[src/rtl/mips_multicycle_ctrl.sv]
// Multicycle MIPS control sequencer.
// Steps each instruction through its states and drives datapath strobes.
module mips_multicycle_ctrl #(
  parameter int CNT_W    = 32,
  parameter bit WAIT_MEM = 1'b1
) (
  input  logic             clk,
  input  logic             rst,
  input  logic [5:0]       opcode,
  input  logic             mem_ready,
  output logic             pc_write,
  output logic             pc_write_cond,
  output logic             i_or_d,
  output logic             mem_read,
  output logic             mem_write,
  output logic             ir_write,
  output logic             mem_to_reg,
  output logic             reg_dst,
  output logic             reg_write,
  output logic             alu_src_a,
  output logic [1:0]       alu_src_b,
  output logic [1:0]       alu_op,
  output logic [1:0]       pc_source,
  output logic             illegal,
  output logic [3:0]       state,
  output logic [CNT_W-1:0] retired
);

  typedef enum logic [3:0] {
    FETCH  = 4'd0,
    DECODE = 4'd1,
    MEMADR = 4'd2,
    MEMRD  = 4'd3,
    MEMWB  = 4'd4,
    MEMWR  = 4'd5,
    RTEX   = 4'd6,
    RTWB   = 4'd7,
    BEQEX  = 4'd8,
    ADDIEX = 4'd9,
    ADDIWB = 4'd10,
    JEX    = 4'd11
  } state_t;

  localparam logic [5:0] OP_LW   = 6'b100011;
  localparam logic [5:0] OP_SW   = 6'b101011;
  localparam logic [5:0] OP_R    = 6'b000000;
  localparam logic [5:0] OP_BEQ  = 6'b000100;
  localparam logic [5:0] OP_ADDI = 6'b001000;
  localparam logic [5:0] OP_J    = 6'b000010;

  state_t           state_q, state_d;
  logic [CNT_W-1:0] retired_q;
  logic             retire;
  logic             rdy;

  assign rdy     = WAIT_MEM ? mem_ready : 1'b1;
  assign state   = rst ? 4'd0 : state_q;
  assign retired = rst ? '0 : retired_q;

  // Next-state, retire strobe and datapath controls decoded from state.
  always_comb begin
    state_d       = state_q;
    retire        = 1'b0;
    pc_write      = 1'b0;
    pc_write_cond = 1'b0;
    i_or_d        = 1'b0;
    mem_read      = 1'b0;
    mem_write     = 1'b0;
    ir_write      = 1'b0;
    mem_to_reg    = 1'b0;
    reg_dst       = 1'b0;
    reg_write     = 1'b0;
    alu_src_a     = 1'b0;
    alu_src_b     = 2'b00;
    alu_op        = 2'b00;
    pc_source     = 2'b00;
    illegal       = 1'b0;
    if (!rst) begin
      unique case (state_q)
        FETCH: begin
          mem_read  = 1'b1;
          alu_src_b = 2'b01;
          if (rdy) begin
            ir_write = 1'b1;
            pc_write = 1'b1;
            state_d  = DECODE;
          end
        end
        DECODE: begin
          alu_src_b = 2'b11;
          case (opcode)
            OP_LW,
            OP_SW:   state_d = MEMADR;
            OP_R:    state_d = RTEX;
            OP_BEQ:  state_d = BEQEX;
            OP_ADDI: state_d = ADDIEX;
            OP_J:    state_d = JEX;
            default: begin
              state_d = FETCH;
              illegal = 1'b1;
            end
          endcase
        end
        MEMADR: begin
          alu_src_a = 1'b1;
          alu_src_b = 2'b10;
          state_d   = (opcode == OP_SW) ? MEMWR : MEMRD;
        end
        MEMRD: begin
          mem_read = 1'b1;
          i_or_d   = 1'b1;
          if (rdy) state_d = MEMWB;
        end
        MEMWB: begin
          reg_write  = 1'b1;
          mem_to_reg = 1'b1;
          retire     = 1'b1;
          state_d    = FETCH;
        end
        MEMWR: begin
          mem_write = 1'b1;
          i_or_d    = 1'b1;
          if (rdy) begin
            retire  = 1'b1;
            state_d = FETCH;
          end
        end
        RTEX: begin
          alu_src_a = 1'b1;
          alu_op    = 2'b10;
          state_d   = RTWB;
        end
        RTWB: begin
          reg_write = 1'b1;
          reg_dst   = 1'b1;
          retire    = 1'b1;
          state_d   = FETCH;
        end
        BEQEX: begin
          alu_src_a     = 1'b1;
          alu_op        = 2'b01;
          pc_write_cond = 1'b1;
          pc_source     = 2'b01;
          retire        = 1'b1;
          state_d       = FETCH;
        end
        ADDIEX: begin
          alu_src_a = 1'b1;
          alu_src_b = 2'b10;
          state_d   = ADDIWB;
        end
        ADDIWB: begin
          reg_write = 1'b1;
          retire    = 1'b1;
          state_d   = FETCH;
        end
        JEX: begin
          pc_write  = 1'b1;
          pc_source = 2'b10;
          retire    = 1'b1;
          state_d   = FETCH;
        end
        default: begin
          illegal = 1'b1;
          state_d = FETCH;
        end
      endcase
    end
  end

  // State register and wrapping retired-instruction counter.
  always_ff @(posedge clk) begin
    if (rst) begin
      state_q   <= FETCH;
      retired_q <= '0;
    end else begin
      state_q <= state_d;
      if (retire) retired_q <= retired_q + CNT_W'(1);
    end
  end

endmodule

[config.mk]
export PLATFORM = ihp-sg13g2
export DESIGN_NAME = mips_multicycle_ctrl
export DESIGN_NICKNAME = d
export VERILOG_FILES = /design/src/rtl/mips_multicycle_ctrl.sv
export SDC_FILE = /design/constraint.sdc
export NUM_CORES = 1
export LEC_CHECK = 0
export BUFFER_PORTS_ARGS = -buffer_cell sg13g2_buf_4
export CORE_MARGIN = 20
export CORE_UTILIZATION = 31
export CTS_CLUSTER_SIZE = 5
export DETAILED_ROUTE_END_ITERATION = 12
export PLACE_DENSITY_LB_ADDON = 0.08
export SYNTH_ARGS = -nofsm -noshare
export SYNTH_HDL_FRONTEND = slang
export SYNTH_SLANG_ARGS = --single-unit
[constraint.sdc]
create_clock -name clk -period 2.5 [get_ports clk]
set_clock_uncertainty 0.2 [all_clocks]
set_input_delay 0.25 -clock clk [delete_from_list [all_inputs] [get_ports clk]]
set_output_delay 0.25 -clock clk [all_outputs]
set_load 0.005 [all_outputs]
[ihp-sg13g2_excerpts/config.mk]
# Excerpt of ihp-sg13g2/config.mk
# The design's config.mk overrides what is set with ?=.
export DONT_USE_CELLS += \
sg13g2_lgcp_1 \
sg13g2_sighold \
sg13g2_slgcp_1 \
sg13g2_dfrbp_2
export IO_PLACER_V ?= Metal2
export IO_PLACER_H ?= Metal3
export MIN_ROUTING_LAYER    ?= Metal2
export MAX_ROUTING_LAYER    ?= Metal5
[ihp-sg13g2_excerpts/tech.lef]
# Excerpt of ihp-sg13g2/lef/sg13g2_tech.lef
LAYER Metal2
  TYPE ROUTING ;
  DIRECTION VERTICAL ;
  PITCH 0.48 ;
  WIDTH 0.20 ;
END Metal2
LAYER Metal3
  TYPE ROUTING ;
  DIRECTION HORIZONTAL ;
  PITCH 0.42 ;
  WIDTH 0.20 ;
END Metal3
LAYER Metal4
  TYPE ROUTING ;
  DIRECTION VERTICAL ;
  PITCH 0.48 ;
  WIDTH 0.20 ;
END Metal4
LAYER Metal5
  TYPE ROUTING ;
  DIRECTION HORIZONTAL ;
  PITCH 0.42 ;
  WIDTH 0.20 ;
END Metal5
# Excerpt of ihp-sg13g2/lef/sg13g2_stdcell.lef
SITE CoreSite
  CLASS CORE ;
  SIZE 0.48 BY 3.78 ;
END CoreSite
[ihp-sg13g2_excerpts/setRC.tcl]
# Excerpt of ihp-sg13g2/setRC.tcl
# kohm/um and pF/um, for estimates until the routed wires are extracted.
set_layer_rc -layer Metal2 -resistance 2.53519E-03 -capacitance 1.69121E-04
set_layer_rc -layer Metal3 -resistance 1.54329E-03 -capacitance 1.82832E-04
set_layer_rc -layer Metal4 -resistance 6.31424E-04 -capacitance 1.66454E-04
set_layer_rc -layer Metal5 -resistance 6.84051E-04 -capacitance 8.57431E-05
set_wire_rc -signal -resistance 2.07259E-03 -capacitance 1.73072E-04
set_wire_rc -clock -resistance 2.48603E-03 -capacitance 1.44812E-04
[ihp-sg13g2_excerpts/cells.lib]
/* An excerpt, not the whole library; the values are those that the flow read. Cells: for some kinds
   of gate, the type with the most total area after synthesis of the first run. Some cells of the
   worst setup path after synthesis of the first run are included. Delay tables are given for some
   arcs of that path. Everything else is left out. */
/* ihp-sg13g2/lib/sg13g2_stdcell_typ_1p20V_25C.lib */
library (sg13g2_stdcell_typ_1p20V_25C) {
  delay_model : table_lookup;
  capacitive_load_unit (1,pf);
  leakage_power_unit : "1pW";
  time_unit : "1ns";
  voltage_unit : "1V";
  nom_temperature : 25;
  nom_voltage : 1.2;
  operating_conditions (sg13g2_stdcell_typ_1p20V_25C) {
    process : 1;
    temperature : 25;
    voltage : 1.2;
  }
  lu_table_template (TIMING_DELAY_7x7ds1) {
    variable_1 : input_net_transition;
    variable_2 : total_output_net_capacitance;
  }
  cell (sg13g2_a21oi_1) {
    area : 9.072;
    cell_leakage_power : 114.477;
    pin (Y) {
      direction : "output";
      function : "!((A1*A2)+B1)";
    }
    pin (A1) {
      direction : "input";
      capacitance : 0.00301392;
    }
    pin (A2) {
      direction : "input";
      capacitance : 0.00304949;
    }
    pin (B1) {
      direction : "input";
      capacitance : 0.00287829;
    }
  }
  cell (sg13g2_and3_2) {
    area : 12.7008;
    pin (X) {
      direction : "output";
      function : "(A*B*C)";
      timing () {
        related_pin : "A";
        timing_sense : positive_unate;
        timing_type : combinational;
        cell_rise (TIMING_DELAY_7x7ds1) {
          index_1 ("0.0186, 0.0966, 0.174, 0.3294, 0.6408, 1.263, 2.5074");
          index_2 ("0.001, 0.0468, 0.078, 0.1296, 0.216, 0.36, 0.6");
          values ( \
            "0.112059, 0.200639, 0.246412, 0.319318, 0.439846, 0.640213, 0.973337", \
            "0.146686, 0.235933, 0.281374, 0.354278, 0.474819, 0.675016, 1.0095", \
            "0.174149, 0.264959, 0.310535, 0.383487, 0.504246, 0.704452, 1.03868", \
            "0.216116, 0.310675, 0.356598, 0.429136, 0.549971, 0.750196, 1.08408", \
            "0.27672, 0.378962, 0.424422, 0.496783, 0.616523, 0.815565, 1.14877", \
            "0.358512, 0.476624, 0.524906, 0.5966, 0.716729, 0.914804, 1.24701", \
            "0.473982, 0.614811, 0.668613, 0.74054, 0.859876, 1.05875, 1.39216" \
          );
        }
      }
    }
    pin (A) {
      direction : "input";
      capacitance : 0.00255446;
    }
    pin (B) {
      direction : "input";
      capacitance : 0.00252396;
    }
    pin (C) {
      direction : "input";
      capacitance : 0.00252784;
    }
  }
  cell (sg13g2_dfrbpq_1) {
    area : 48.9888;
    cell_leakage_power : 510.516;
    pin (Q) {
      direction : "output";
      function : "IQ";
    }
    pin (CLK) {
      direction : "input";
      capacitance : 0.00276968;
    }
    pin (D) {
      direction : "input";
      capacitance : 0.00141962;
    }
    pin (RESET_B) {
      direction : "input";
      capacitance : 0.00508666;
    }
    ff (IQ,IQN) {
      clear : "RESET_B'";
      clocked_on : "CLK";
      next_state : "D";
    }
  }
  cell (sg13g2_nand4_1) {
    area : 10.8864;
    pin (Y) {
      direction : "output";
      function : "!(A*B*C*D)";
      timing () {
        related_pin : "C";
        timing_sense : negative_unate;
        timing_type : combinational;
        cell_fall (TIMING_DELAY_7x7ds1) {
          index_1 ("0.0186, 0.0966, 0.174, 0.3294, 0.6408, 1.263, 2.5074");
          index_2 ("0.001, 0.0234, 0.039, 0.0648, 0.108, 0.18, 0.3");
          values ( \
            "0.0791897, 0.257114, 0.379621, 0.581898, 0.920276, 1.48483, 2.42468", \
            "0.10484, 0.287102, 0.410026, 0.612881, 0.951772, 1.51633, 2.45636", \
            "0.122763, 0.31317, 0.436788, 0.639716, 0.978718, 1.5433, 2.48382", \
            "0.149237, 0.359991, 0.487556, 0.692292, 1.03187, 1.59691, 2.53813", \
            "0.184844, 0.43981, 0.57861, 0.793643, 1.13878, 1.70466, 2.64554", \
            "0.231357, 0.56474, 0.728882, 0.968928, 1.3381, 1.91894, 2.86522", \
            "0.305536, 0.750595, 0.96008, 1.24848, 1.67121, 2.30329, 3.28792" \
          );
        }
      }
    }
    pin (A) {
      direction : "input";
      capacitance : 0.00287103;
    }
    pin (B) {
      direction : "input";
      capacitance : 0.00301034;
    }
    pin (C) {
      direction : "input";
      capacitance : 0.00302907;
    }
    pin (D) {
      direction : "input";
      capacitance : 0.00299934;
    }
  }
  cell (sg13g2_nor2_1) {
    area : 7.2576;
    cell_leakage_power : 82.9235;
    pin (Y) {
      direction : "output";
      function : "!(A+B)";
    }
    pin (A) {
      direction : "input";
      capacitance : 0.00304068;
    }
    pin (B) {
      direction : "input";
      capacitance : 0.00291906;
    }
  }
  cell (sg13g2_nor4_2) {
    area : 21.7728;
    pin (Y) {
      direction : "output";
      function : "!(A+B+C+D)";
      timing () {
        related_pin : "A";
        timing_sense : negative_unate;
        timing_type : combinational;
        cell_rise (TIMING_DELAY_7x7ds1) {
          index_1 ("0.0186, 0.0966, 0.174, 0.3294, 0.6408, 1.263, 2.5074");
          index_2 ("0.001, 0.0468, 0.078, 0.1296, 0.216, 0.36, 0.6");
          values ( \
            "0.111204, 0.386114, 0.570494, 0.875226, 1.38517, 2.23498, 3.65122", \
            "0.13666, 0.41212, 0.597162, 0.9026, 1.41326, 2.26325, 3.67965", \
            "0.153314, 0.431654, 0.616906, 0.92241, 1.43355, 2.28362, 3.69974", \
            "0.175937, 0.465974, 0.651832, 0.95763, 1.47227, 2.31937, 3.73643", \
            "0.202236, 0.523651, 0.715443, 1.02435, 1.53574, 2.3867, 3.80406", \
            "0.226634, 0.61119, 0.819002, 1.14323, 1.66535, 2.51877, 3.93516", \
            "0.251214, 0.738489, 0.981652, 1.3404, 1.89618, 2.77534, 4.20275" \
          );
        }
      }
    }
    pin (A) {
      direction : "input";
      capacitance : 0.00575888;
    }
    pin (B) {
      direction : "input";
      capacitance : 0.00571716;
    }
    pin (C) {
      direction : "input";
      capacitance : 0.00567206;
    }
    pin (D) {
      direction : "input";
      capacitance : 0.00553397;
    }
  }
  cell (sg13g2_o21ai_1) {
    area : 9.072;
    cell_leakage_power : 126.64;
    pin (Y) {
      direction : "output";
      function : "!((A1+A2)*B1)";
    }
    pin (A1) {
      direction : "input";
      capacitance : 0.00337155;
    }
    pin (A2) {
      direction : "input";
      capacitance : 0.0033406;
    }
    pin (B1) {
      direction : "input";
      capacitance : 0.00320963;
    }
  }
  cell (sg13g2_xnor2_1) {
    area : 14.5152;
    cell_leakage_power : 194.767;
    pin (Y) {
      direction : "output";
      function : "!(A^B)";
    }
    pin (A) {
      direction : "input";
      capacitance : 0.00562179;
    }
    pin (B) {
      direction : "input";
      capacitance : 0.00508831;
    }
  }
}
After elaboration in Yosys (flattened, before gate mapping)
Cells that the tools add are included.
{"block": "op_classes", "mux": 40, "n_reduce_logical": 12, "n_eq_ne": 19, "n_addsub": 1}
{"op": "32-bit by 1-bit adder with 32-bit output (second input constant)", "count": 1}
{"op": "32-bit two-way mux", "count": 1}
{"op": "4-bit one-hot mux with 7 select lines", "count": 1}
{"op": "1-bit two-way mux", "count": 23}
{"op": "4-bit one-hot mux with 5 select lines", "count": 1}
{"op": "4-bit by 3-bit == test with 1-bit output (second input constant)", "count": 4}
{"op": "4-bit == test (second input constant)", "count": 4}
{"op": "4-bit two-way mux", "count": 4}
{"op": "6-bit == test (second input constant)", "count": 2}
{"op": "11-bit OR reduction", "count": 1}
{"op": "4-bit by 2-bit == test with 1-bit output (second input constant)", "count": 2}
{"op": "2-bit one-hot mux with 2 select lines", "count": 2}
{"op": "2-bit OR reduction", "count": 4}
{"op": "6-bit by 2-bit == test with 1-bit output (second input constant)", "count": 1}
{"op": "6-bit by 3-bit == test with 1-bit output (second input constant)", "count": 1}
{"op": "6-bit by 4-bit == test with 1-bit output (second input constant)", "count": 1}
{"op": "6-bit zero test", "count": 1}
{"op": "2-bit two-way mux", "count": 3}
{"op": "2-bit inequality test (second input constant)", "count": 3}
{"op": "1-bit one-hot mux with 2 select lines", "count": 3}
{"op": "2-bit one-hot mux with 3 select lines", "count": 1}
{"op": "6-bit OR reduction", "count": 1}
{"op": "5-bit OR reduction", "count": 1}
{"op": "4-bit by 1-bit == test with 1-bit output (second input constant)", "count": 1}
{"op": "5 further kinds", "count": 5}
{"block": "totals", "wordCells": 74, "out_inout_bits": 53, "inputBits": 9, "regBits": 36}

Longest topological paths before layout
Gate-level depths: netlist of the first run.
{"block": "logic_depth", "word_depth": 5, "ltp_mapped": 8, "depth_no_buf": 5}

Least setup slack after synthesis of the first run
OpenSTA, ideal clock, no wires.
{"block": "synth_path", "path_type": "flip-flop to flip-flop", "startpoint": "register retired_q[12]", "endpoint": "register retired_q[31]", "n_path_buf": 0, "required_ps": 2181, "setup_slack_ps": 1000, "setup_time_ps": 119, "period_less_slack_ps": 1500, "stages_incl_launch_ff": 6, "arrival_time_ps": 1182, "path_cell_list": "dfrbpq_1 -> nand4_1 -> nor4_2 -> and3_2 -> nand4_1 -> mux2_1"}
{"block": "synth_between", "elab_chain_cells": 1}
{"element": "start: declaration", "line_no": "52", "rtl": "logic [CNT_W-1:0] retired_q;"}
{"element": "start signal: assignment", "line_no": "178", "rtl": "if (retire) retired_q <= retired_q + CNT_W'(1);"}
{"element": "32-bit by 1-bit adder with 32-bit output", "line_no": "178"}
No other way between the ends.
A chain may end at the register's enable or synchronous reset.

Worst setup path in the final report of the first run
Ends and elaborated chain as after synthesis.

Cells and area after synthesis of the first run, for the excerpt's cell types
{"cell": "dfrbpq_1", "count": 36, "total_area_um2": 1763.6}
{"cell": "nor2_1", "count": 42, "total_area_um2": 304.8}
{"cell": "xnor2_1", "count": 16, "total_area_um2": 232.2}
{"cell": "a21oi_1", "count": 22, "total_area_um2": 199.6}
{"cell": "o21ai_1", "count": 20, "total_area_um2": 181.4}
{"cell": "nand4_1", "count": 13, "total_area_um2": 141.5}
{"cell": "nor4_2", "count": 1, "total_area_um2": 21.8}
{"cell": "and3_2", "count": 1, "total_area_um2": 12.7}
{"cell": "other types (22)", "count": 173, "total_area_um2": 1614.6}
{"cell": "all cells", "count": 324, "total_area_um2": 4472.3}

Cell delays on the worst setup path before layout of the first run
OpenSTA, ideal clock, no wires.
{"block": "synth_launch", "path_type": "flip-flop to flip-flop", "launch_clk_at_ns": 0.0000}
{"cell": "dfrbpq_1", "pins": "CLK to Q", "edges": "rise to rise", "input_slew_ns": 0.0000, "fanout": 5, "load_cap_pF": 0.0173, "cell_delay_ns": 0.1946, "out_arrival_ns": 0.1946}
{"cell": "nand4_1", "pins": "B to Y", "edges": "rise to fall", "input_slew_ns": 0.0796, "fanout": 4, "load_cap_pF": 0.0136, "cell_delay_ns": 0.1943, "out_arrival_ns": 0.3890}
{"cell": "nor4_2", "pins": "A to Y", "edges": "fall to rise", "input_slew_ns": 0.1863, "fanout": 8, "load_cap_pF": 0.0230, "cell_delay_ns": 0.2892, "out_arrival_ns": 0.6781}
{"cell": "and3_2", "pins": "A to X", "edges": "rise to rise", "input_slew_ns": 0.2559, "fanout": 5, "load_cap_pF": 0.0156, "cell_delay_ns": 0.2259, "out_arrival_ns": 0.9040}
{"cell": "nand4_1", "pins": "C to Y", "edges": "rise to fall", "input_slew_ns": 0.0647, "fanout": 1, "load_cap_pF": 0.0050, "cell_delay_ns": 0.1266, "out_arrival_ns": 1.0306}
{"cell": "mux2_1", "pins": "S to X", "edges": "fall to rise", "input_slew_ns": 0.0997, "fanout": 1, "load_cap_pF": 0.0014, "cell_delay_ns": 0.1510, "out_arrival_ns": 1.1816}
{"block": "synth_capture", "arrival_time_ns": 1.1816, "required_ns": 2.1814, "setup_slack_ns": 0.9998}

==> impl_metrics.xml, run 1 <==
<?xml version="1.0" encoding="UTF-8"?>
<metrics>
  <group name="status">
    <metric name="outcome" unit="">finished clean</metric>
  </group>
  <group name="sta">
    <metric name="relSlewSlack" unit="%">85.47</metric>
    <metric name="worst_slew_pin_slew" unit="ns">0.3643</metric>
    <metric name="final-max-slew-violation-count" unit="">0</metric>
    <metric name="rsz0062_at_grt" unit="">no</metric>
    <metric name="setup_viol" unit="">0</metric>
    <metric name="fin_tns_setup" unit="ns">0</metric>
    <metric name="fin_hold_ws" unit="ns">0.03163</metric>
    <metric name="fmaxAchievable" unit="GHz">0.5552</metric>
    <metric name="hold_violations" unit="">0</metric>
    <metric name="finalCriticalPeriod" unit="ns">1.801</metric>
    <metric name="drv_fanout" unit="">0</metric>
    <metric name="post-route-period-util" unit="%">72.05</metric>
  </group>
  <group name="cells_and_area">
    <metric name="area_growth_from_synthesis_to_layout" unit="%">29.09</metric>
    <metric name="final-seq-area" unit="µm²">1764</metric>
    <metric name="layout_cell_share_with_drive_strength_beyond_1" unit="%">16.78</metric>
    <metric name="n_fill_cell" unit="">926</metric>
    <metric name="finish.net_count" unit="">442</metric>
    <metric name="multi_input_area" unit="µm²">2464</metric>
    <metric name="n_antenna_cell" unit="">0</metric>
    <metric name="finish.cell_count_without_fillers" unit="">435</metric>
  </group>
  <group name="grt">
    <metric name="wire_length_of_the_first_global_routing_pass" unit="µm">16520</metric>
    <metric name="via_count_of_the_first_global_routing_pass" unit="">2671</metric>
    <metric name="antenna_found_initial" unit="">0</metric>
    <metric name="overflow" unit="">0</metric>
    <metric name="grt_start_max_net_pins" unit="">9</metric>
    <metric name="grt_use_total" unit="%">5.580</metric>
  </group>
  <group name="worst_setup_path">
    <metric name="crit_path_class" unit="">reg -&gt; reg</metric>
    <metric name="required" unit="ns">2.41</metric>
    <metric name="endpoint_kind" unit="">flop</metric>
    <metric name="crit_path_start_kind" unit="">flop</metric>
    <metric name="regToRegSetupSlack" unit="ns">0.70</metric>
    <metric name="timing.critical_path.fanout_max" unit="">8</metric>
    <metric name="worst-endpoint-arrival" unit="ns">1.71</metric>
  </group>
  <group name="yosys">
    <metric name="post_synth_inst_count" unit="">324</metric>
    <metric name="synth_simple_gate_area_share" unit="%">37.45</metric>
    <metric name="number_of_distinct_library_cells_after_synthesis" unit="">30</metric>
    <metric name="synth_comb_area_leader" unit="">simple AND/OR/NAND/NOR gates</metric>
    <metric name="top_post_synthesis_cells_by_area" unit="">dfrbpq_1, nor2_1, nor2b_1</metric>
    <metric name="post_synth_xor_area_fraction" unit="%">5.193</metric>
    <metric name="synthFlopType" unit="">dfrbpq_1</metric>
    <metric name="synthTopCellsByCount" unit="">nor2_1, dfrbpq_1, nor2b_1, a21oi_1</metric>
    <metric name="synthesis.yosys.warnings" unit="">1</metric>
    <metric name="synth.mux.area_fraction" unit="%">1.217</metric>
    <metric name="synthesis.area" unit="µm²">4472</metric>
    <metric name="synth_largest_type_area_fraction" unit="%">39.43</metric>
    <metric name="yosysMostFrequentCell" unit="">nor2_1</metric>
    <metric name="synth_top_cell_by_area" unit="">dfrbpq_1</metric>
    <metric name="synth_compound_gate_area_share" unit="%">11.23</metric>
    <metric name="postSynthAreaPerCell" unit="µm²">13.80</metric>
    <metric name="postSynthRegisterBits" unit="">36</metric>
    <metric name="seq_area_frac_synth" unit="%">39.43</metric>
  </group>
  <group name="detailed_routing">
    <metric name="routed-via-count" unit="">2440</metric>
    <metric name="detail_route.vias_per_cell" unit="">5.609</metric>
    <metric name="antenna_left" unit="">0</metric>
    <metric name="drt_first_pass_iters" unit="">4</metric>
    <metric name="detail_route.drc_violations" unit="">0</metric>
    <metric name="detailed_route_wl" unit="µm">9879</metric>
    <metric name="post_detailed_route_wirelength_per_cell" unit="µm">22.71</metric>
    <metric name="initialDrtViolationCount" unit="">90</metric>
  </group>
  <group name="clocking">
    <metric name="numClockSinks" unit="">36</metric>
    <metric name="cts_resized" unit="">0</metric>
    <metric name="clock_path_buffers" unit="">2</metric>
    <metric name="clkTransAtPathRegs" unit="ns">0.04</metric>
    <metric name="h-tree-depth" unit="">3</metric>
    <metric name="worstSkewPairLatency" unit="ns">0.23</metric>
    <metric name="ctsHoldBuffers" unit="">0</metric>
    <metric name="total_clock_buffers_created_by_cts" unit="">9</metric>
    <metric name="postCtsSetupBuffers" unit="">0</metric>
    <metric name="ctsRootBufferMaster" unit="">buf_4</metric>
    <metric name="tritoncts_clock_tree" unit="">built</metric>
  </group>
  <group name="pwr">
    <metric name="power_density" unit="nW/µm²">205.8</metric>
    <metric name="vdd_ir_drop_max" unit="V">0.001676</metric>
    <metric name="post-layout-total-power" unit="mW">1.188</metric>
    <metric name="p_leak" unit="nW">534.1</metric>
  </group>
  <group name="place">
    <metric name="gpl.final_weighted_congestion" unit="">0.5379</metric>
    <metric name="place_inst" unit="">422</metric>
    <metric name="dp.final_hpwl" unit="µm">7960</metric>
    <metric name="io_buffers" unit="">61</metric>
  </group>
  <group name="floorplan">
    <metric name="die_area" unit="µm²">25640</metric>
    <metric name="ports" unit="">62</metric>
    <metric name="fp.coreArea" unit="µm²">14010</metric>
    <metric name="core.rowCount" unit="">31</metric>
    <metric name="n_tap_cell" unit="">0</metric>
    <metric name="die_y" unit="µm">160.1</metric>
    <metric name="starting_utilization_of_the_core_area" unit="%">31.93</metric>
    <metric name="die_w" unit="µm">160.1</metric>
  </group>
  <group name="flow_run">
    <metric name="cap_violations" unit="">0</metric>
  </group>
  <group name="hold_path">
    <metric name="holdCritPathClass" unit="">in -&gt; reg</metric>
  </group>
</metrics>
## layer usage
| layer | part of all wire [%] | vias up | GRT usage (%) | routed length (µm) |
|---|---|---|---|---|
| Metal5 | 0 | - | 0 | 0 |
| Metal4 | 0.61 | 0 | 0 | 60 |
| Metal3 | 47 | 9 | 9.066 | 4613 |
| Metal2 | 53 | 1096 | 13.80 | 5205 |
| Metal1 | - | 1335 | - | - |
## flip-flops by register name (all words and copies together) (netlist names)
name	flops
retired_q	32
state_q	4
## where the power goes
group / switching (mW) / internal [mW]
sequential: 0.00511 / 0.784
combinational: 0.0664 / 0.0493
clock: 0.146 / 0.137
total: 0.218 / 0.970
## cells by family after synthesis
group	count (synthesis)
AOI/OAI and AO/OA	52
other	1
buffers and inverters	35
and+or+nand+nor	181
xor gates and xnor gates	16
DFF	36
muxes	3
## cell usage in the layout, fill, tap and decap left out, types with 4 or more instances in the layout
cell and n:
a21oi_1 22, dfrbpq_1 36, nor4_1 16, nor2_1 42, or2_1 7, buf_4 70
buf_1 25, inv_1 16, nor2b_1 32, nand4_1 13, nor3_1 11, nand2b_1 5
nand3_1 10, o21ai_1 20, a22oi_1 5, nand3b_1 4, and2_1 9, nand2_1 17
xnor2_1 16, tiehi 36, or3_1 8
## cell type report
cell class	count	area share, %
repair buffers	86	18.48
clock buffers	9	2.263
multi-input cells	252	42.68
clock inverters	4	0.3771
tie cells	36	4.525
inverters	12	1.131
flip-flops and latches	36	30.55
## path summary, 6_finish.rpt
path	to	cells past startpoint	startpoint
hold reg to reg	retired_q[25]	2	retired_q[25]
hold / removal	state_q[2]	3	mem_ready
setup reg to reg	retired_q[31]	5	retired_q[12]
setup / recovery	retired_q[31]	5	retired_q[12]
## through the flow
| stage | worst slack [ns] | utilization [%] | area (µm²) |
|---|---|---|---|
| finish | 0.6987 | 41.22 | 5773 |
| global route | 0.5160 | 41.22 | 5773 |
| CTS | 0.6967 | 41.22 | 5773 |
| detailed placement | 0.7274 | 40.13 | 5621 |
| global placement | 0.7476 | 40.13 | 5621 |
| floorplan | 0.9998 | - | 4727 |
## critical path: stages (launching register included)
cell and delay (ns):
dfrbpq_1 0.23, nand4_1 0.28, nor4_2 0.39, and3_2 0.27
nand4_1 0.14, mux2_1 0.16
Power figures use the tool's default switching activity.
==> run 2, diff against run 1 <==
==> constraint.sdc (replaced) <==
create_clock -name clk -period 1.7 [get_ports clk]
set_clock_uncertainty 0.2 [all_clocks]
set_input_delay 0.17 -clock clk [delete_from_list [all_inputs] [get_ports clk]]
set_output_delay 0.17 -clock clk [all_outputs]
set_load 0.005 [all_outputs]
==> run 2 against run 1 <==
Effect of this change:
- global-route usage barely moved
- fmax rose by 14%
- critical path depth rose by 1
- critical path type unchanged
==> impl_metrics.xml, run 2 (same netlist as run 1, synthesis figures left out) <==
<?xml version="1.0" encoding="UTF-8"?>
<metrics>
  <group name="pwr">
    <metric name="seq_power_share" unit="%">65.8</metric>
    <metric name="internal_power" unit="mW">1.434</metric>
    <metric name="switching_power" unit="mW">0.3301</metric>
    <metric name="share_comb_of_total_power" unit="%">10.2</metric>
    <metric name="power.switching_fraction" unit="%">18.71</metric>
    <metric name="vdd_ir_drop_max" unit="V">0.002799</metric>
    <metric name="power_density" unit="nW/µm²">296.3</metric>
    <metric name="p_leak" unit="nW">527.8</metric>
    <metric name="power.clock.fraction" unit="%">24.0</metric>
  </group>
  <group name="sta">
    <metric name="hold_violations" unit="">0</metric>
    <metric name="post-route-period-util" unit="%">93.24</metric>
    <metric name="relSlewSlack" unit="%">87.78</metric>
    <metric name="fin_hold_ws" unit="ns">0.01878</metric>
    <metric name="worst_slew_pin_slew" unit="ns">0.3065</metric>
    <metric name="fmaxAchievable" unit="GHz">0.6309</metric>
    <metric name="drv_fanout" unit="">0</metric>
    <metric name="fin_tns_setup" unit="ns">0</metric>
    <metric name="postLayoutSetupSlackWorst" unit="ns">0.1150</metric>
    <metric name="finalCriticalPeriod" unit="ns">1.585</metric>
    <metric name="rsz0062_at_grt" unit="">no</metric>
    <metric name="setup_viol" unit="">0</metric>
    <metric name="final-max-slew-violation-count" unit="">0</metric>
  </group>
  <group name="floorplan">
    <metric name="die_w" unit="µm">160.1</metric>
    <metric name="core.rowCount" unit="">31</metric>
    <metric name="die_area" unit="µm²">25640</metric>
    <metric name="die_y" unit="µm">160.1</metric>
    <metric name="n_tap_cell" unit="">0</metric>
    <metric name="ports" unit="">62</metric>
    <metric name="starting_utilization_of_the_core_area" unit="%">31.93</metric>
    <metric name="fp.coreArea" unit="µm²">14010</metric>
  </group>
  <group name="grt">
    <metric name="grt_use_total" unit="%">5.611</metric>
    <metric name="via_count_of_the_first_global_routing_pass" unit="">2688</metric>
    <metric name="antenna_found_initial" unit="">0</metric>
    <metric name="overflow" unit="">0</metric>
    <metric name="grt_start_max_net_pins" unit="">9</metric>
    <metric name="wire_length_of_the_first_global_routing_pass" unit="µm">16640</metric>
  </group>
  <group name="worst_setup_path">
    <metric name="endpoint_kind" unit="">flop</metric>
    <metric name="critical_path.cell_chain" unit="">nor2b_1, a22oi_1, or4_1, buf_4, or3_1, a21oi_1</metric>
    <metric name="regToRegSetupSlack" unit="ns">0.11</metric>
    <metric name="cp_slowest_cell" unit="">or4_1</metric>
    <metric name="crit_path_start_kind" unit="">flop</metric>
    <metric name="cpLargestDelayFamily" unit="">simple AND/OR/NAND/NOR gates</metric>
    <metric name="timing.critical_path.fanout_max" unit="">8</metric>
    <metric name="worst-endpoint-arrival" unit="ns">1.50</metric>
    <metric name="crit_path_class" unit="">reg -&gt; reg</metric>
    <metric name="cp.buffers_inverters" unit="">1</metric>
    <metric name="required" unit="ns">1.61</metric>
    <metric name="worst_path_largest_cell_delay" unit="ns">0.30</metric>
  </group>
  <group name="cells_and_area">
    <metric name="n_antenna_cell" unit="">0</metric>
    <metric name="finish.cell_count_without_fillers" unit="">452</metric>
    <metric name="area_growth_from_synthesis_to_layout" unit="%">33.18</metric>
    <metric name="reg.largest.list" unit="">retired_q (32), state_q (4)</metric>
    <metric name="finish.net_count" unit="">459</metric>
    <metric name="largest_register" unit="">retired_q</metric>
    <metric name="largest_register_ff_count" unit="">32</metric>
    <metric name="layout.cells.most_common" unit="">buf_4</metric>
    <metric name="layout_cell_share_with_drive_strength_beyond_1" unit="%">17.70</metric>
    <metric name="most-common-layout-cells" unit="">buf_4, nor2_1, tiehi, buf_1, dfrbpq_1</metric>
    <metric name="final_cell_area" unit="µm²">5957</metric>
  </group>
  <group name="detailed_routing">
    <metric name="initialDrtViolationCount" unit="">123</metric>
    <metric name="detail_route.drc_violations" unit="">0</metric>
    <metric name="antenna_left" unit="">0</metric>
    <metric name="post_detailed_route_wirelength_per_cell" unit="µm">22.74</metric>
    <metric name="drt_first_pass_iters" unit="">4</metric>
    <metric name="detail_route.vias_per_cell" unit="">5.686</metric>
    <metric name="routed-via-count" unit="">2570</metric>
    <metric name="detailed_route_wl" unit="µm">10280</metric>
  </group>
  <group name="clocking">
    <metric name="ctsRootBufferMaster" unit="">buf_4</metric>
    <metric name="clkTransAtPathRegs" unit="ns">0.04</metric>
    <metric name="total_clock_buffers_created_by_cts" unit="">9</metric>
    <metric name="h-tree-depth" unit="">3</metric>
    <metric name="clock_path_buffers" unit="">2</metric>
    <metric name="worstSkewPairLatency" unit="ns">0.24</metric>
    <metric name="numClockSinks" unit="">36</metric>
    <metric name="tritoncts_clock_tree" unit="">built</metric>
  </group>
  <group name="hold_path">
    <metric name="holdCritPathClass" unit="">in -&gt; reg</metric>
  </group>
  <group name="place">
    <metric name="io_buffers" unit="">61</metric>
    <metric name="dp.final_hpwl" unit="µm">8106</metric>
    <metric name="place_inst" unit="">433</metric>
    <metric name="gpl.final_weighted_congestion" unit="">0.5314</metric>
    <metric name="dpl_cell_area" unit="µm²">5724</metric>
    <metric name="place_worst_setup_slack" unit="ns">0.09536</metric>
  </group>
  <group name="flow_run">
    <metric name="cap_violations" unit="">0</metric>
  </group>
  <group name="status">
    <metric name="outcome" unit="">finished clean</metric>
  </group>
</metrics>
run 2: changes by cell type in the layout (fill, tap and decap cells not counted):
| cell | previous run | this run |
|---|---|---|
| dfrbpq_2 | 0 | 2 |
| buf_1 | 25 | 35 |
| or3_2 | 0 | 1 |
| buf_2 | 0 | 2 |
| dlygate4sd3_1 | 0 | 3 |
| dfrbpq_1 | 36 | 34 |
| or3_1 | 8 | 7 |
| buf_8 | 0 | 1 |
| buf_4 | 70 | 71 |
run 2: power groups by stage:
| stage | registers, mW | logic [mW] | clock network, mW |
|---|---|---|---|
| finish | 1.16 | 0.180 | 0.424 |
| global route | 1.16 | 0.202 | 0.486 |
| CTS | 1.16 | 0.179 | 0.448 |
| detailed placement | 1.18 | 0.175 | 0 |
| global placement | 1.17 | 0.176 | 0 |
| floorplan | 1.17 | 0.105 | 0 |
run 2: area by class of cell:
type / count / area [µm²]
inverters: 12 / 65.32
repair buffers: 103 / 1245
tie cells: 36 / 261.3
clock buffers: 9 / 130.6
flip-flops and latches: 36 / 1767
multi-input cells: 252 / 2466
clock inverters: 4 / 21.77
fillers: 906 / 8049
run 2: worst register-to-register path: stages (launching register included):
cell	delay, ns
dfrbpq_1	0.27
nor2b_1	0.17
a22oi_1	0.20
or4_1	0.30
buf_4	0.12
or3_1	0.13
a21oi_1	0.07
run 2: worst paths after layout:
| path | start | to | cells after the start |
|---|---|---|---|
| max | state_q[3] | retired_q[20] | 6 |
| min | opcode[2] | state_q[3] | 4 |
| max reg2reg | state_q[3] | retired_q[20] | 6 |
| min reg2reg | retired_q[25] | retired_q[25] | 2 |
run 2: what timing repair did:
item | CTS | global route
hold buffers | 3 | 0
setup buffers | 0 | 3
endpoints found under the setup margin | 0 | 8
resized for setup | 0 | 3
endpoints found under the hold margin | 2 | 0
run 2: metal layers:
layer / vias up / track usage [%] / routed length [µm] / part of all wire (%)
Metal4: 0 / 0 / 164 / 1.6
Metal1: 1361 / - / - / -
Metal5: - / 0 / 0 / 0
Metal3: 38 / 9.039 / 4766 / 46
Metal2: 1171 / 13.98 / 5346 / 52
run 2: stage by stage:
step	util, %	power [mW]
after global placement	40.87	1.350
final	42.53	1.765
after detailed placement	40.87	1.350
after CTS	42.31	1.787
after global routing	42.53	1.847
after floorplan	-	1.274
==> run 3, diff against run 2 <==
--- a/config.mk
+++ b/config.mk
@@ -7,7 +7,7 @@
 export LEC_CHECK = 0
 export BUFFER_PORTS_ARGS = -buffer_cell sg13g2_buf_4
 export CORE_MARGIN = 20
-export CORE_UTILIZATION = 31
+export CORE_UTILIZATION = 56
 export CTS_CLUSTER_SIZE = 5
 export DETAILED_ROUTE_END_ITERATION = 12
 export PLACE_DENSITY_LB_ADDON = 0.08
==> run 3 against run 2 <==
Effect of this change:
- fmax shrank 1.8%
- routed wire length fell by 5.7%
- final cell count fell by 0.22%
- largest power group unchanged
- highest routed layer unchanged
==> impl_metrics.xml, run 3 (same netlist as run 1, synthesis figures left out) <==
<?xml version="1.0" encoding="UTF-8"?>
<metrics>
  <group name="grt">
    <metric name="antenna_found_initial" unit="">0</metric>
    <metric name="global_route.usage.metal3" unit="%">12.26</metric>
    <metric name="use_metal2" unit="%">22.48</metric>
    <metric name="wire_length_of_the_first_global_routing_pass" unit="µm">15580</metric>
    <metric name="overflow" unit="">0</metric>
    <metric name="gr-usage-metal4" unit="%">0.02852</metric>
    <metric name="gr-max-usage-layer" unit="">Metal2</metric>
    <metric name="grt_start_max_net_pins" unit="">9</metric>
    <metric name="grt_use_total" unit="%">8.387</metric>
    <metric name="via_count_of_the_first_global_routing_pass" unit="">2558</metric>
  </group>
  <group name="detailed_routing">
    <metric name="detailed_route_wl" unit="µm">9688</metric>
    <metric name="metal3RoutedLength" unit="µm">4037</metric>
    <metric name="detail_route.drc_violations" unit="">0</metric>
    <metric name="initialDrtViolationCount" unit="">202</metric>
    <metric name="antenna_left" unit="">0</metric>
    <metric name="drt_first_pass_iters" unit="">4</metric>
    <metric name="post_detailed_route_wirelength_per_cell" unit="µm">21.48</metric>
    <metric name="routed-via-count" unit="">2517</metric>
    <metric name="wl_metal4" unit="µm">391</metric>
    <metric name="route.layer.metal2.wl" unit="µm">5259</metric>
    <metric name="detail_route.vias_per_cell" unit="">5.581</metric>
  </group>
  <group name="floorplan">
    <metric name="n_tap_cell" unit="">0</metric>
    <metric name="ports" unit="">62</metric>
    <metric name="die_area" unit="µm²">16740</metric>
    <metric name="core.rowCount" unit="">22</metric>
    <metric name="die_w" unit="µm">129.4</metric>
    <metric name="fp.coreArea" unit="µm²">7385</metric>
    <metric name="starting_utilization_of_the_core_area" unit="%">60.57</metric>
    <metric name="die_y" unit="µm">129.4</metric>
  </group>
  <group name="clocking">
    <metric name="numClockSinks" unit="">36</metric>
    <metric name="clkTransAtPathRegs" unit="ns">0.04</metric>
    <metric name="total_clock_buffers_created_by_cts" unit="">9</metric>
    <metric name="tritoncts_clock_tree" unit="">built</metric>
    <metric name="worstSkewPairLatency" unit="ns">0.22</metric>
    <metric name="clock_path_buffers" unit="">2</metric>
    <metric name="ctsRootBufferMaster" unit="">buf_4</metric>
    <metric name="h-tree-depth" unit="">3</metric>
  </group>
  <group name="pwr">
    <metric name="power_density" unit="nW/µm²">290.0</metric>
    <metric name="post-layout-total-power" unit="mW">1.731</metric>
    <metric name="vdd_ir_drop_max" unit="V">0.002743</metric>
    <metric name="p_leak" unit="nW">123.7</metric>
  </group>
  <group name="cells_and_area">
    <metric name="final-seq-area" unit="µm²">1767</metric>
    <metric name="multi_input_area" unit="µm²">2471</metric>
    <metric name="n_fill_cell" unit="">331</metric>
    <metric name="layout_cell_share_with_drive_strength_beyond_1" unit="%">18.85</metric>
    <metric name="reg.largest.list" unit="">retired_q (32), state_q (4)</metric>
    <metric name="largest_register" unit="">retired_q</metric>
    <metric name="n_antenna_cell" unit="">0</metric>
    <metric name="most-common-layout-cells" unit="">buf_4, nor2_1, tiehi, dfrbpq_1, nor2b_1</metric>
    <metric name="layout.cells.most_common" unit="">buf_4</metric>
    <metric name="largest_register_ff_count" unit="">32</metric>
    <metric name="area_growth_from_synthesis_to_layout" unit="%">33.47</metric>
    <metric name="finish.net_count" unit="">458</metric>
  </group>
  <group name="sta">
    <metric name="fmaxAchievable" unit="GHz">0.6196</metric>
    <metric name="worst_slew_pin_slew" unit="ns">0.3121</metric>
    <metric name="finalCriticalPeriod" unit="ns">1.614</metric>
    <metric name="postLayoutSetupSlackWorst" unit="ns">0.08607</metric>
    <metric name="relSlewSlack" unit="%">87.55</metric>
    <metric name="setup_viol" unit="">0</metric>
    <metric name="final-max-slew-violation-count" unit="">0</metric>
    <metric name="post-route-period-util" unit="%">94.94</metric>
    <metric name="drv_fanout" unit="">0</metric>
    <metric name="hold_violations" unit="">0</metric>
  </group>
  <group name="worst_setup_path">
    <metric name="crit_path_class" unit="">reg -&gt; reg</metric>
    <metric name="timing.critical_path.fanout_max" unit="">4</metric>
    <metric name="worst-endpoint-arrival" unit="ns">1.51</metric>
    <metric name="endpoint_kind" unit="">flop</metric>
    <metric name="crit_path_start_kind" unit="">flop</metric>
    <metric name="required" unit="ns">1.59</metric>
  </group>
  <group name="place">
    <metric name="gpl.final_weighted_congestion" unit="">0.5928</metric>
    <metric name="dp.final_hpwl" unit="µm">7784</metric>
    <metric name="place_worst_setup_slack" unit="ns">0.01330</metric>
    <metric name="io_buffers" unit="">61</metric>
  </group>
  <group name="flow_run">
    <metric name="cap_violations" unit="">0</metric>
  </group>
  <group name="hold_path">
    <metric name="holdCritPathClass" unit="">in -&gt; reg</metric>
  </group>
  <group name="status">
    <metric name="outcome" unit="">finished clean</metric>
  </group>
</metrics>
## run 3: changes by cell type in the layout (fill, tap and decap cells not counted)
cell,previous run,this run
buf_8,1,0
nor3_1,11,10
buf_2,2,6
or3_1,7,8
buf_4,71,73
dlygate4sd3_1,3,4
nor3_2,1,2
or3_2,1,0
buf_1,35,28
## run 3: path summary, 6_finish.rpt
path / slack (ns) / cells past startpoint / startpoint / to
worst min register to register: 0.10 / 2 / retired_q[25] / retired_q[25]
worst max-delay path: 0.09 / 8 / retired_q[13] / retired_q[28]
worst min-delay path: 0.03 / 4 / opcode[2] / state_q[3]
worst max register to register: 0.09 / 8 / retired_q[13] / retired_q[28]
## run 3: per-layer routing
layer / vias up / share of wire, %
Metal1: 1361 / -
Metal2: 1105 / 54
Metal3: 51 / 42
Metal4: 0 / 4.0
Metal5: - / 0
## run 3: area by class of cell
cell class | count | share of cell area [%]
tie cells | 36 | 4.377
repair buffers | 102 | 20.97
multi-input cells | 252 | 41.40
flip-flops and latches | 36 | 29.60
inverters | 12 | 1.094
clock buffers | 9 | 2.188
clock inverters | 4 | 0.3647
## run 3: worst max-delay path: stages, from the launching register on
cell	delay, ns
dfrbpq_1	0.22
nand4_1	0.14
buf_2	0.12
buf_4	0.08
nor4_2	0.18
and3_2	0.21
buf_1	0.11
nand4_1	0.13
a21oi_1	0.10
## run 3: metrics by stage
step	utilization (%)	setup TNS (ns)	hold slack [ns]	cells	cell area, µm²
floorplan	-	0	0.07113	359	4727
global placement	76.95	0	0.09107	429	5683
detailed placement	76.95	0	0.1003	429	5683
CTS	80.32	0	0.01084	448	5931
global route	80.84	-0.03924	0.01743	451	5969
finish	80.84	0	0.02673	451	5969
## run 3: what timing repair did
action / 4_1_cts / 5_1_grt
pin swaps: 1 / 3
hold endpoints to repair: 3 / 0
setup endpoints to repair: 4 / 19
resized for setup: 1 / 5
hold buffers: 4 / 0
setup buffers: 2 / 3
## run 3: where the power goes
part,switching [mW],internal (mW),total [mW]
combinational,0.102,0.0798,0.182
clock,0.189,0.201,0.390
sequential,0.00560,1.15,1.16
